File: config.mk
export PLATFORM = asap7
export DESIGN_NAME = instr_pipe_regs
export DESIGN_NICKNAME = d
export VERILOG_FILES = /design/src/rtl/cpu_pkg.sv /design/src/rtl/hazard_detect.sv /design/src/rtl/instr_pipe_regs.sv
export SDC_FILE = /design/constraint.sdc
export NUM_CORES = 1
export LEC_CHECK = 0
export BUFFER_PORTS_ARGS = -buffer_cell BUFx2_ASAP7_75t_R
export CORE_UTILIZATION = 45
export CORNER = TC
export CTS_CLUSTER_DIAMETER = 30
export CTS_CLUSTER_SIZE = 30
export DETAILED_ROUTE_END_ITERATION = 10
export HOLD_SLACK_MARGIN = 6.0
export PLACE_DENSITY = 0.81
export SETUP_SLACK_MARGIN = 5.0
export SLEW_MARGIN = 20
export SYNTH_ARGS = -nofsm -noshare
export SYNTH_HDL_FRONTEND = slang
export SYNTH_SLANG_ARGS = --single-unit
export TNS_END_PERCENT = 20
File: constraint.sdc
# times in ps, capacitances in fF
create_clock -name clk -period 365 [get_ports clk]
set_clock_uncertainty 20 [all_clocks]
set_input_delay 54.75 -clock clk [delete_from_list [all_inputs] [get_ports clk]]
set_output_delay 54.75 -clock clk [all_outputs]
set_load 1 [all_outputs]
File: src/rtl/cpu_pkg.sv
// ============================================================================
// Module      : cpu_pkg
// Description : Shared constants and the stage-action type for the MIPS core.
// Revision    : 1.0 - initial release
// ============================================================================
`default_nettype none

package cpu_pkg;

    localparam int OPC_MSB = 31;
    localparam int OPC_LSB = 26;
    localparam int RS_MSB  = 25;
    localparam int RS_LSB  = 21;
    localparam int RT_MSB  = 20;
    localparam int RT_LSB  = 16;

    localparam logic [5:0]  LOAD_OP  = 6'h23;
    localparam logic [31:0] NOP_WORD = 32'h0000_0000;

    typedef enum logic [1:0] {
        ST_FREEZE  = 2'd0,
        ST_FLUSH   = 2'd1,
        ST_BUBBLE  = 2'd2,
        ST_ADVANCE = 2'd3
    } stage_e;

endpackage

`default_nettype wire

File: src/rtl/hazard_detect.sv
// ============================================================================
// Module      : hazard_detect
// Description : Load-use hazard between the ID/EX load and the IF/ID consumer.
// Revision    : 1.0 - initial release
// ============================================================================
`default_nettype none

module hazard_detect #(
    parameter logic [5:0] LOAD_OP = 6'h23
) (
    input  logic [5:0] ie_opcode,
    input  logic [4:0] ie_rt,
    input  logic [4:0] ii_rs,
    input  logic [4:0] ii_rt,
    output logic       hz
);

    // rt == 0 writes $zero, so a load targeting it can never feed a consumer
    assign hz = (ie_opcode == LOAD_OP) && (ie_rt != 5'd0) &&
                ((ie_rt == ii_rs) || (ie_rt == ii_rt));

endmodule

`default_nettype wire

File: src/rtl/instr_pipe_regs.sv
// ============================================================================
// Module      : instr_pipe_regs
// Description : IF/ID, ID/EX, EX/MEM, MEM/WB instruction latches with
//               freeze / flush / load-use bubble control and hazard counters.
// Revision    : 1.0 - initial release
// ============================================================================
`default_nettype none

module instr_pipe_regs #(
    parameter logic [5:0]  LOAD_OP  = cpu_pkg::LOAD_OP,
    parameter logic [31:0] NOP_WORD = cpu_pkg::NOP_WORD,
    parameter int unsigned CNT_W    = 16
) (
    input  logic             clk,
    input  logic             rst_n,
    input  logic [31:0]      imem_data,
    input  logic             imem_valid,
    input  logic             branch_taken,
    input  logic             ext_stall,
    output logic [31:0]      iiO,
    output logic [31:0]      ieO,
    output logic [31:0]      emO,
    output logic [31:0]      mwO,
    output logic             pc_we,
    output logic             load_use_stall,
    output logic [CNT_W-1:0] stall_cnt,
    output logic [CNT_W-1:0] flush_cnt
);

    import cpu_pkg::*;

    logic [31:0]      r_ii_q, r_ie_q, r_em_q, r_mw_q;
    logic [31:0]      w_ii_d, w_ie_d, w_em_d, w_mw_d;
    logic [CNT_W-1:0] r_stall_cnt_q, r_flush_cnt_q;
    logic [CNT_W-1:0] w_stall_cnt_d, w_flush_cnt_d;
    logic             w_hz;
    stage_e           w_stage;

    hazard_detect #(
        .LOAD_OP (LOAD_OP)
    ) u_hazard_detect (
        .ie_opcode (r_ie_q[OPC_MSB:OPC_LSB]),
        .ie_rt     (r_ie_q[RT_MSB:RT_LSB]),
        .ii_rs     (r_ii_q[RS_MSB:RS_LSB]),
        .ii_rt     (r_ii_q[RT_MSB:RT_LSB]),
        .hz        (w_hz)
    );

    always_comb begin
        w_stage = ST_ADVANCE;
        if (ext_stall) begin
            w_stage = ST_FREEZE;
        end else if (branch_taken) begin
            w_stage = ST_FLUSH;
        end else if (w_hz) begin
            w_stage = ST_BUBBLE;
        end
    end

    always_comb begin
        w_ii_d         = r_ii_q;
        w_ie_d         = r_ie_q;
        w_em_d         = r_em_q;
        w_mw_d         = r_mw_q;
        w_stall_cnt_d  = r_stall_cnt_q;
        w_flush_cnt_d  = r_flush_cnt_q;
        pc_we          = 1'b0;
        load_use_stall = 1'b0;
        unique case (w_stage)
            ST_FREEZE: begin
            end
            ST_FLUSH: begin
                w_ii_d        = NOP_WORD;
                w_ie_d        = NOP_WORD;
                w_em_d        = r_ie_q;
                w_mw_d        = r_em_q;
                pc_we         = 1'b1;
                w_flush_cnt_d = (&r_flush_cnt_q) ? r_flush_cnt_q
                                                 : r_flush_cnt_q + CNT_W'(1);
            end
            ST_BUBBLE: begin
                w_ie_d         = NOP_WORD;
                w_em_d         = r_ie_q;
                w_mw_d         = r_em_q;
                load_use_stall = 1'b1;
                w_stall_cnt_d  = (&r_stall_cnt_q) ? r_stall_cnt_q
                                                  : r_stall_cnt_q + CNT_W'(1);
            end
            ST_ADVANCE: begin
                w_ii_d = imem_valid ? imem_data : NOP_WORD;
                w_ie_d = r_ii_q;
                w_em_d = r_ie_q;
                w_mw_d = r_em_q;
                pc_we  = imem_valid;
            end
            default: begin
            end
        endcase
    end

    always_ff @(posedge clk or negedge rst_n) begin
        if (!rst_n) begin
            r_ii_q        <= NOP_WORD;
            r_ie_q        <= NOP_WORD;
            r_em_q        <= NOP_WORD;
            r_mw_q        <= NOP_WORD;
            r_stall_cnt_q <= '0;
            r_flush_cnt_q <= '0;
        end else begin
            r_ii_q        <= w_ii_d;
            r_ie_q        <= w_ie_d;
            r_em_q        <= w_em_d;
            r_mw_q        <= w_mw_d;
            r_stall_cnt_q <= w_stall_cnt_d;
            r_flush_cnt_q <= w_flush_cnt_d;
        end
    end

    assign iiO       = r_ii_q;
    assign ieO       = r_ie_q;
    assign emO       = r_em_q;
    assign mwO       = r_mw_q;
    assign stall_cnt = r_stall_cnt_q;
    assign flush_cnt = r_flush_cnt_q;

endmodule

`default_nettype wire

# Word level (Yosys, flattened, before mapping)
# Index checks and enable logic that the tools add are counted.
totals:
  reg_bits: 160
  input_bits: 37
  elab_cells: 36
classes:
  add_sub_neg: 2
  n_eq_ne: 6
  mux: 8
  bitwise: 2
  reduce_logical: 12
ops:
  columns: ["operator", "count"]
  rows:
  - ["one-hot mux 32 bit (2 select lines)", 2]
  - ["adder 16 x 1 -> 16 bit, second input constant", 2]
  - ["2-to-1 mux 32 bit", 1]
  - ["AND reduction 16 bit", 2]
  - ["equality test 5 bit", 2]
  - ["equality test 6 bit, second input constant", 1]
  - ["nonzero test 5 bit", 1]
  - ["equality test 2 bit, second input constant", 2]
  - ["2-to-1 mux 2 bit", 2]
  - ["AND reduction 2 bit", 2]
  - ["nonzero test 2 bit", 2]
  - ["OR reduction 3 bit", 1]
  - ["equality test 2 x 1 -> 1 bit, second input constant", 1]
  - ["logical AND 1 bit", 2]
  - ["2-to-1 mux 1 bit", 2]
  - ["inverter 1 bit", 2]
  - ["one-hot mux 1 bit (2 select lines)", 1]
  - ["OR reduction 2 bit", 1]
  - ["logical OR 1 bit", 1]

# Logic depth before layout (Yosys ltp)
# Gate-level depths: netlist of the first run.
logic_depth:
  depth_word: 9
  ltp_mapped: 8

# Modules after synthesis
# A second synthesis of the first run with hierarchy kept.
hier_totals:
  hier_cells: 655
  hier_area_um2: 102.687
by_module_without_submodules:
  columns: ["mod", "n_inst", "cells_per_inst", "area_per_inst_um2", "seq_area_each_um2"]
  rows:
  - ["instr_pipe_regs", 1, 638, 100.340, 60.653]
  - ["hazard_detect", 1, 17, 2.347, 0.000]

# Least setup slack after synthesis of the first run
# Ideal clock, no wire load.
synth_timing:
  path_type: "reg-to-reg"
  from: "reg r_flush_cnt_q[6] (netlist: flush_cnt[6])"
  to: "reg r_flush_cnt_q[13] (netlist: flush_cnt[13])"
  arrival_time_ps: 323.7
  t_required_ps: 316.6
  path_slack_ps: -7.0
  path_stages_with_launch: 8
  n_path_buf: 1
  period_less_slack_ps: 372.0
  path_cell_list: "DFFASRHQNx1 -> OR5x1 -> OR5x1 -> OR5x1 -> NAND2x1 -> BUFx6f -> NOR3x1 -> XNOR2x1"
synth_between:
  elab_chain_len: 3
  elab_cells_between_ends: 4
  classes_between: "add/sub: 1; bitwise: 1; reduce/logical: 2"
synth_lines:
  columns: ["item", "line", "rtl"]
  rows:
  - ["from (decl)", "instr_pipe_regs.sv:34", "logic [CNT_W-1:0] r_stall_cnt_q, r_flush_cnt_q;"]
  - ["from (signal assigned)", "instr_pipe_regs.sv:115", "r_flush_cnt_q <= w_flush_cnt_d;"]
  - ["branches (longest 3 deep; another with adder 16 x 1 -> 16 bit)", null, null]
# Several ways; the timed one is not identified.
# A chain may end at the register's enable or synchronous reset.

# Worst setup path in the final report of the first run
layout_timing:
  from: "reg r_ie_q[17] (netlist: ieO[17])"
  to: "out pc_we"
layout_between:
  elab_chain_len: 8
  elab_cells_between_ends: 12
  classes_between: "eq/ne: 4; mux: 4; reduce/logical: 4"
layout_lines:
  columns: ["item", "line", "rtl"]
  rows:
  - ["from (decl)", "instr_pipe_regs.sv:32", "logic [31:0] r_ii_q, r_ie_q, r_em_q, r_mw_q;"]
  - ["from (signal assigned)", "instr_pipe_regs.sv:111", "r_ie_q <= w_ie_d;"]
  - ["equality test 5 bit or nonzero test 5 bit (tied branches)", "hazard_detect.sv:20, hazard_detect.sv:19", null]
  - ["logical OR 1 bit or logical AND 1 bit (tied branches)", "hazard_detect.sv:20, hazard_detect.sv:19", null]
  - ["logical AND 1 bit *", "hazard_detect.sv:19", "assign hz = (ie_opcode == LOAD_OP) && (ie_rt != 5'd0) &&"]
  - ["2-to-1 mux 1 bit *", "instr_pipe_regs.sv:55", "end else if (w_hz) begin"]
  - ["2-to-1 mux 2 bit *", "instr_pipe_regs.sv:53", "end else if (branch_taken) begin"]
  - ["2-to-1 mux 2 bit *", "instr_pipe_regs.sv:51", "if (ext_stall) begin"]
  - ["equality test 2 bit or equality test 2 x 1 -> 1 bit (tied branches)", "instr_pipe_regs.sv:69", "unique case (w_stage)"]
  - ["one-hot mux 1 bit (2 select lines) *", "instr_pipe_regs.sv:69", null]
  - ["to (decl)", "instr_pipe_regs.sv:24", "output logic pc_we,"]
# Every way passes the cells marked *; elsewhere a longest branch is shown, timed or not.

==> reports/qor.txt, run 1 <==
share of layout cells above drive strength 1 -> 0.402
WS Path Type -> reg2out
Clk network pwr share -> 0.390
grt ovf -> 0
Worst R2R Start -> ieO[17]
full die area -> 293 um^2
Vias/cell -> 6.40
Final Hold Vio Count -> 0
HP Class -> in2async
Slew HR -> 0.564
WP data arrival -> 337 ps
Netlist cell types -> 24
final worst slack -> -47.2 ps
CP Launch Point -> ieO[17]
# DRC -> 0
CTS tree -> done
CP Launch Type -> flop
Flop pwr share -> 0.390
ys flop type -> DFFASRHQNx1
pin count of the biggest net entering global routing -> 114
CTS root buffer -> BUFx4
M4 WL -> 285 um
power per standard cell area -> 8430 mW/mm^2
Avg Cell Area, Syn -> 0.157 um^2
most frequent cells in the layout -> BUFx2, INVx1, DFFASRHQNx1, TIEHIx1, NAND2x1
Min Hold Slack -> 8.57 ps
M2 wire length -> 783 um
maximum VDD drop -> 3.59 mV
first-pass GRT wire length -> 3710 um
vias -> 7,887
share of the synthesized area in the top cell type -> 0.589
failing checks -> setup timing
starting density of the core -> 0.460
Yosys reg bits -> 160
final core utilization -> 0.631
Psw -> 387 uW
ANT nets after route -> 0
filler cell count -> 1,079
area leader, netlist -> DFFASRHQNx1
clk slew on worst S/H paths -> 17 ps
die height -> 17.1 um
M3 wire len -> 1200 um
Fmax -> 2.43 GHz
Layout Nets -> 1,147
Die Wd -> 17.1 um
status -> finished with violations
Logic pwr share -> 0.220
Synth async-reset ratio -> 1.00
Ports -> 199
Worst Path Max Fanout -> 4
leakage power -> 0.0973 uW
Initial DRC Count -> 192
RSZ-0062 raised after global routing -> yes
# diodes -> 0
sequential area share after synthesis -> 0.589
Ys Warns -> 1
Placer Congestion -> 0.558
GRT Overall Usage -> 0.0972
top post-synthesis cells by area -> DFFASRHQNx1, INVx1, OA21x2
final setup fails -> 10
DP HPWL -> 1660 um
Crit. End Element -> output pin
required time worst endpoint -> 290 ps
final worst-path cycle share -> 1.13
Placed Cells -> 1,110
clk sinks -> 160
Worst Max-Slew Pin Slew -> 140 ps
r2r endpoint -> stall_cnt[12]
number of global-route vias before repair -> 7,272
Mapped Area -> 103 um^2
core area -> 224 um^2
Reg2Reg Depth -> 8
worst skew pair latency -> 85 ps
Pins Over Slew Limit -> 0
switch share -> 0.325
Cells after Synth -> 655
area delta synth->final -> 37.1%
Post-Layout Cell Count -> 1,233
cts bufs inserted -> 17
H-tree levels -> 4
Final min period -> 412 ps
row cnt -> 55
drt pass-1 iters -> 4
R2R setup slack -> -14 ps
Total Wirelength -> 2400 um
Routed WL per cell -> 1.94 um
Max-Cap Viols -> 0
Longest Clk Path Bufs -> 2
Int Pwr -> 804 uW
PortBufs -> 198
commonest non-fill, non-tap cell in the layout -> BUFx2
==> repair_timing <==
item | 4_1_cts | 5_1_grt
setup endpoints to repair | 2 | 27
resized for setup | 4 | 5
hold endpoints to repair | 88 | 8
pin swaps | 9 | 8
hold buffers | 74 | 8
setup buffers | 2 | 4
==> per-stage QoR <==
step | setup WS [ps] | TNS [ps] | total power [uW] | instance area [um^2]
after detailed placement | 5.65 | 0 | 713 | 127
after CTS | -49.1 | -117 | 1190 | 139
final | -47.2 | -123 | 1190 | 141
after floorplan | -7.03 | -31.5 | 618 | 110
after global placement | 8.27 | 0 | 710 | 127
after global routing | -57.6 | -205 | 1230 | 141
==> flip-flops by register name, indices dropped and copies added, names as in the netlist <==
| name | count |
|---|---|
| emO | 32 |
| ieO | 32 |
| mwO | 32 |
| stall_cnt | 16 |
| iiO | 32 |
| flush_cnt | 16 |
==> layer usage <==
layer	up-vias	share of wire	global-route usage
M6	0	0	0
M4	169	0.12	0.0328
M5	0	0.053	0.0361
M2	4184	0.33	0.214
M1	2840	-	-
M7	-	0	0
M3	694	0.50	0.196
==> worst max-delay path, stage by stage, from the launching register on <==
cell	delay, ps
DFFASRHQNx1	75
XOR2x2	34
OR5x1	48
AND2x4	25
NOR2x2	12
NOR2x1	15
AO21x1	24
BUFx3	20
==> power by group through the flow <==
| stage | Clock, uW | Combinational (uW) | Sequential (uW) |
|---|---|---|---|
| 2_1_floorplan | 0 | 144 | 474 |
| 3_3_place_gp | 0 | 238 | 472 |
| 3_5_place_dp | 0 | 240 | 473 |
| 4_1_cts | 470 | 257 | 464 |
| 5_1_grt | 485 | 276 | 467 |
| 6_report | 464 | 262 | 464 |
==> cell type report <==
cell class              instances  area, um^2  share of cell area
clock buffers                  19        3.78              0.0268
clock inverters                13        2.30              0.0163
inverters                     161        7.06              0.0500
multi-input cells             300        32.9               0.233
flip-flops and latches        160        60.7               0.430
well taps                     110        3.21              0.0227
tie cells                     160        7.00              0.0496
repair buffers                310        24.3               0.172
==> cell usage after synthesis (3+ instances only) <==
library cell  count
AND2x2            7
AO22x1           32
AO32x1           32
BUFx2            31
DFFASRHQNx1     160
INVx1           160
NAND2x1          69
NOR2x1            9
OA21x2           68
OAI21x1           5
OR2x2             3
OR3x1            15
OR4x1            14
OR5x1            10
XNOR2x2          19
XOR2x2           10
==> worst max-delay path by stage <==
stage / cells past startpoint / to
finish: 7 / pc_we
global route: 7 / pc_we
CTS: 7 / pc_we
detailed placement: 7 / flush_cnt[13]
global placement: 7 / stall_cnt[9]
floorplan: 7 / flush_cnt[13]
==> cells by family after synthesis <==
| family | after synthesis | share of synthesized area |
|---|---|---|
| flops | 160 | 0.589 |
| other cells | 1 | 0.000425 |
| simple gates | 130 | 0.117 |
| xor+xnor | 31 | 0.0486 |
| compound gates | 139 | 0.152 |
| buf+inv | 194 | 0.0928 |
(Power assumes the default switching activity.)
==> inputs of run 2 (changes only) <==
--- a/config.mk
+++ b/config.mk
@@ -11,11 +11,14 @@
 export CTS_CLUSTER_DIAMETER = 30
 export CTS_CLUSTER_SIZE = 30
 export DETAILED_ROUTE_END_ITERATION = 10
+export GPL_ROUTABILITY_DRIVEN = 0
 export HOLD_SLACK_MARGIN = 6.0
 export PLACE_DENSITY = 0.81
-export SETUP_SLACK_MARGIN = 5.0
+export SETUP_SLACK_MARGIN = 20.0
 export SLEW_MARGIN = 20
 export SYNTH_ARGS = -nofsm -noshare
 export SYNTH_HDL_FRONTEND = slang
+export SYNTH_HIERARCHICAL = 1
+export SYNTH_MINIMUM_KEEP_SIZE = 0
 export SYNTH_SLANG_ARGS = --single-unit
 export TNS_END_PERCENT = 20
==> run 2 against run 1 <==
  * The run still ends with setup timing unresolved
  * Final cell count increased by 2.4%
  * Maximum frequency decreased by 1.3%
  * Critical path depth increased by 1
  * Sequential share of layout area decreased by 0.55 points
  * Die area decreased by 0.20%
  * Critical path type unchanged
  * Critical endpoint is now load_use_stall
==> reports/qor.txt, run 2 <==
Final Hold Vio Count -> 0
r2r endpoint -> stall_cnt[7]
share of the synthesized area in the top cell type -> 0.591
core area -> 224 um^2
vias -> 7,915
final core utilization -> 0.639
count leader, synth -> INVx1
grt ovf -> 0
ys flop type -> DFFASRHQNx1
Total Wirelength -> 2390 um
RSZ-0062 raised after global routing -> yes
required time worst endpoint -> 290 ps
R2R setup slack -> -38 ps
final worst slack -> -52.8 ps
M2 wire length -> 817 um
Final min period -> 418 ps
PortBufs -> 198
failing checks -> setup timing
worst skew pair latency -> 85 ps
area leader, netlist -> DFFASRHQNx1
Layout Nets -> 1,177
M3 wire len -> 1220 um
maximum VDD drop -> 3.23 mV
Flop pwr share -> 0.396
pin count of the biggest net entering global routing -> 104
H-tree levels -> 4
Ports -> 199
Post-DP Area -> 129 um^2
Pins Over Slew Limit -> 0
WS Path Type -> reg2out
switch share -> 0.327
M4 WL -> 238 um
Initial DRC Count -> 165
Die Wd -> 17.1 um
die height -> 17.1 um
power per standard cell area -> 7920 mW/mm^2
Synth async-reset ratio -> 1.00
pre-CTS setup slack -> -9.50 ps
Avg Cell Area, Syn -> 0.157 um^2
CTS root buffer -> BUFx4
number of global-route vias before repair -> 7,386
status -> finished with violations
final worst-path cycle share -> 1.14
most frequent cells in the layout -> BUFx2, INVx1, DFFASRHQNx1, TIEHIx1, OA21x2
GRT Overall Usage -> 0.0995
Worst Path Max Fanout -> 4
CP Launch Type -> flop
HP Class -> in2async
Ys Warns -> 33
row cnt -> 55
clk sinks -> 160
starting density of the core -> 0.459
Min Hold Slack -> 8.83 ps
Vias/cell -> 6.27
# DRC -> 0
Logic pwr share -> 0.206
sequential area share after synthesis -> 0.591
area delta synth->final -> 39.2%
multi-input logic area -> 32.6 um^2
register area -> 60.7 um^2
Crit. End Element -> output pin
CTS tree -> done
leakage power -> 0.101 uW
Slew HR -> 0.387
final setup fails -> 18
Layout Cell Area excl Fill -> 143 um^2
top post-synthesis cells by area -> DFFASRHQNx1, INVx1, OA21x2
full die area -> 293 um^2
Routed WL per cell -> 1.90 um
# diodes -> 0
Longest Clk Path Bufs -> 2
cts bufs inserted -> 17
Int Pwr -> 762 uW
Max-Cap Viols -> 0
Clk network pwr share -> 0.398
Yosys reg bits -> 160
Mapped Area -> 103 um^2
DP HPWL -> 1670 um
ANT nets after route -> 0
share of layout cells above drive strength 1 -> 0.423
Fmax -> 2.39 GHz
commonest non-fill, non-tap cell in the layout -> BUFx2
clk slew on worst S/H paths -> 18 ps
Worst R2R Start -> ieO[18]
drt pass-1 iters -> 4
Psw -> 370 uW
first-pass GRT wire length -> 3790 um
top cells by count, synth -> INVx1, DFFASRHQNx1, OA21x2
Reg2Reg Depth -> 12
Netlist cell types -> 26
filler cell count -> 1,036
WP data arrival -> 343 ps
Worst Max-Slew Pin Slew -> 196 ps
Cells after Synth -> 655
## run 2: changes by cell type after synthesis, moves of 5 or more
cell	before	now
INVx1	160	167
OR5x1	10	3
XOR2x2	10	0
NAND2x1	69	64
XNOR2x2	19	28
## run 2: area by class of cell
class / instances / share of cell area
tie cells: 160 / 0.0489
clock inverters: 14 / 0.0163
repair buffers: 338 / 0.183
multi-input cells: 296 / 0.228
flip-flops and latches: 160 / 0.424
inverters: 167 / 0.0518
well taps: 110 / 0.0224
clock buffers: 18 / 0.0248
## run 2: logic make-up after synthesis
group	after synthesis	synth area share
compound gates	146	0.160
xor+xnor	30	0.0471
buf+inv	198	0.0931
flops	160	0.591
other cells	1	0.000426
simple gates	120	0.109
## run 2: worst max-delay path by stage
stage | start | endpoint | slack (ps)
after global placement | ieO[19] | stall_cnt[7] | -4
after floorplan | ieO[18] | stall_cnt[7] | 0.7
after global routing | ieO[18] | load_use_stall | -64
after CTS | ieO[18] | load_use_stall | -55
final | ieO[18] | load_use_stall | -53
after detailed placement | ieO[19] | stall_cnt[7] | -10
## run 2: power by group through the flow
stage	clock (uW)	sequential, uW	combinational [uW]
4_1_cts	454	448	227
2_1_floorplan	0	453	130
3_5_place_dp	0	457	210
6_report	451	449	233
3_3_place_gp	0	456	208
5_1_grt	471	451	245
## run 2: worst max-delay path, stage by stage, from the launching register on
cell and delay (ps):
DFFASRHQNx1 59, INVx2 16, XNOR2x2 32, AND5x1 39, OA211x2 31, INVx2 11, OR3x1 36, INVx2 13
BUFx3 18
## run 2: timing repair
item,in CTS,in global routing
hold buffers,89,9
setup buffers,5,2
gates resized for setup,5,1
pin swaps,10,7
endpoints found under the setup margin,18,71
cloned,0,0
endpoints found under the hold margin,78,9
## run 2: per-stage QoR
stage	TNS [ps]	total power [uW]	std cells
after floorplan	0	583	814
after global placement	-5.63	663	1125
after detailed placement	-38.0	667	1125
after CTS	-336	1130	1251
after global routing	-611	1170	1263
final	-472	1130	1263
## run 2: layer usage
metal  part of all wire  global-route usage  vias to the layer above
M6                    0                   0                        0
M1                    -                   -                     2897
M5                0.051              0.0387                        0
M2                 0.34               0.222                     4207
M4                0.099              0.0263                      151
M3                 0.51               0.202                      660
M7                    0                   0                        -
==> inputs of run 3 (changes only) <==
--- a/config.mk
+++ b/config.mk
@@ -18,7 +18,5 @@
 export SLEW_MARGIN = 20
 export SYNTH_ARGS = -nofsm -noshare
 export SYNTH_HDL_FRONTEND = slang
-export SYNTH_HIERARCHICAL = 1
-export SYNTH_MINIMUM_KEEP_SIZE = 0
 export SYNTH_SLANG_ARGS = --single-unit
 export TNS_END_PERCENT = 20
==> run 3 against run 2 <==
  * The flow still finishes with violations (setup timing)
  * Final cell count decreased by 1.3%
  * Sequential cell count unchanged
  * Count of clock-buffer cells in the layout increased by 1
  * First-iteration DRC count increased by 18%
  * Non-clock buffer count decreased by 14
  * Global-route usage decreased by 0.16 points
  * Largest power group is now sequential cells
==> reports/qor.txt, run 3 (synthesis results as in run 1) <==
# DRC -> 0
commonest non-fill, non-tap cell in the layout -> BUFx2
clk sinks -> 160
status -> finished with violations
Setup crit end -> pc_we
Worst R2R Start -> ieO[19]
Worst Path Max Fanout -> 4
Top Metal Used -> M5
pre-CTS setup slack -> 4.49 ps
ANT nets after route -> 0
Slew HR -> 0.545
Layout Nets -> 1,161
row cnt -> 55
r2r endpoint -> stall_cnt[12]
most frequent cells in the layout -> BUFx2, INVx1, DFFASRHQNx1, TIEHIx1, NAND2x1
filler cell count -> 1,080
final worst-path cycle share -> 1.13
Reg2Reg Depth -> 8
Initial DRC Count -> 195
power per standard cell area -> 8370 mW/mm^2
M2 wire length -> 799 um
cts bufs inserted -> 17
Routed WL per cell -> 1.95 um
total power -> 1190 uW
required time worst endpoint -> 290 ps
CTS root buffer -> BUFx4
RSZ-0062 raised after global routing -> yes
Min Hold Slack -> 7.79 ps
R2R setup slack -> -22 ps
Final Hold Vio Count -> 0
Total Wirelength -> 2430 um
first-pass GRT wire length -> 3740 um
register area -> 60.7 um^2
failing checks -> setup timing
CP Launch Point -> ieO[19]
# diodes -> 0
Placed Cells -> 1,109
starting density of the core -> 0.460
leakage power -> 0.0988 uW
H-tree levels -> 4
Vias/cell -> 6.35
maximum VDD drop -> 3.14 mV
clk slew on worst S/H paths -> 21 ps
Worst Max-Slew Pin Slew -> 145 ps
final worst slack -> -47.3 ps
hold path start -> ext_stall
area delta synth->final -> 38.5%
PortBufs -> 198
multi-input logic area -> 32.9 um^2
core area -> 224 um^2
M4 WL -> 275 um
die height -> 17.1 um
Pins Over Slew Limit -> 0
CTS tree -> done
worst skew pair latency -> 86 ps
Die Wd -> 17.1 um
CP Launch Type -> flop
Max-Cap Viols -> 0
WS Path Type -> reg2out
full die area -> 293 um^2
pin count of the biggest net entering global routing -> 114
HP Class -> in2reg
Fmax -> 2.43 GHz
share of layout cells above drive strength 1 -> 0.411
grt ovf -> 0
Post-Layout Cell Count -> 1,247
DP HPWL -> 1650 um
WP data arrival -> 338 ps
final setup fails -> 12
M3 wire len -> 1230 um
hold depth -> 5
GRT Overall Usage -> 0.0979
Ports -> 199
number of global-route vias before repair -> 7,226
drt pass-1 iters -> 4
Crit. End Element -> output pin
vias -> 7,921
Final min period -> 412 ps
Longest Clk Path Bufs -> 2
run 3: final cells by class:
cell class                      count  area share
Clock buffer                       19      0.0261
Clock inverter                     13      0.0175
Inverter                          161      0.0495
Multi-Input combinational cell    300       0.231
Sequential cell                   160       0.426
Tap cell                          110      0.0225
Tie cell                          160      0.0491
Timing Repair Buffer              324       0.179
run 3: worst min path at each step:
stage	slack, ps	endpoint
after floorplan	14	emO[0]
after global placement	40	flush_cnt[15]
after detailed placement	39	flush_cnt[15]
after CTS	6	iiO[3]
after global routing	5	iiO[18]
final	8	flush_cnt[15]
run 3: stage by stage:
step,instance area (um^2),util,setup TNS [ps]
floorplan,110,-,-31.5
global placement,127,0.568,0
detailed placement,127,0.568,0
CTS,140,0.625,-105
global route,143,0.637,-305
finish,143,0.637,-214
run 3: metal layers:
metal	vias up	GRT usage
M6	0	0
M3	642	0.198
M1	2869	-
M7	-	0
M2	4261	0.214
M4	149	0.0349
M5	0	0.0354
run 3: report_power, final:
group          switching [uW]  total, uW  internal, uW
Clock                     227        460           234
Sequential               31.8        463           431
Combinational             131        270           138
Total                     390       1190           803
run 3: worst max-delay path, cell delays in order (launching register included):
cell,delay [ps]
DFFASRHQNx1,74
XOR2x2,34
OR5x1,49
AND2x4,25
NOR2x2,12
NOR2x1,15
AO21x1,24
BUFx3,19
run 3: timing repair:
action / 4_1_cts / 5_1_grt
pin swaps: 15 / 30
setup endpoints to repair: 54 / 72
setup buffers: 10 / 1
hold buffers: 72 / 19
endpoints found under the hold margin: 88 / 19
resized for setup: 5 / 7
gates cloned: 1 / 0
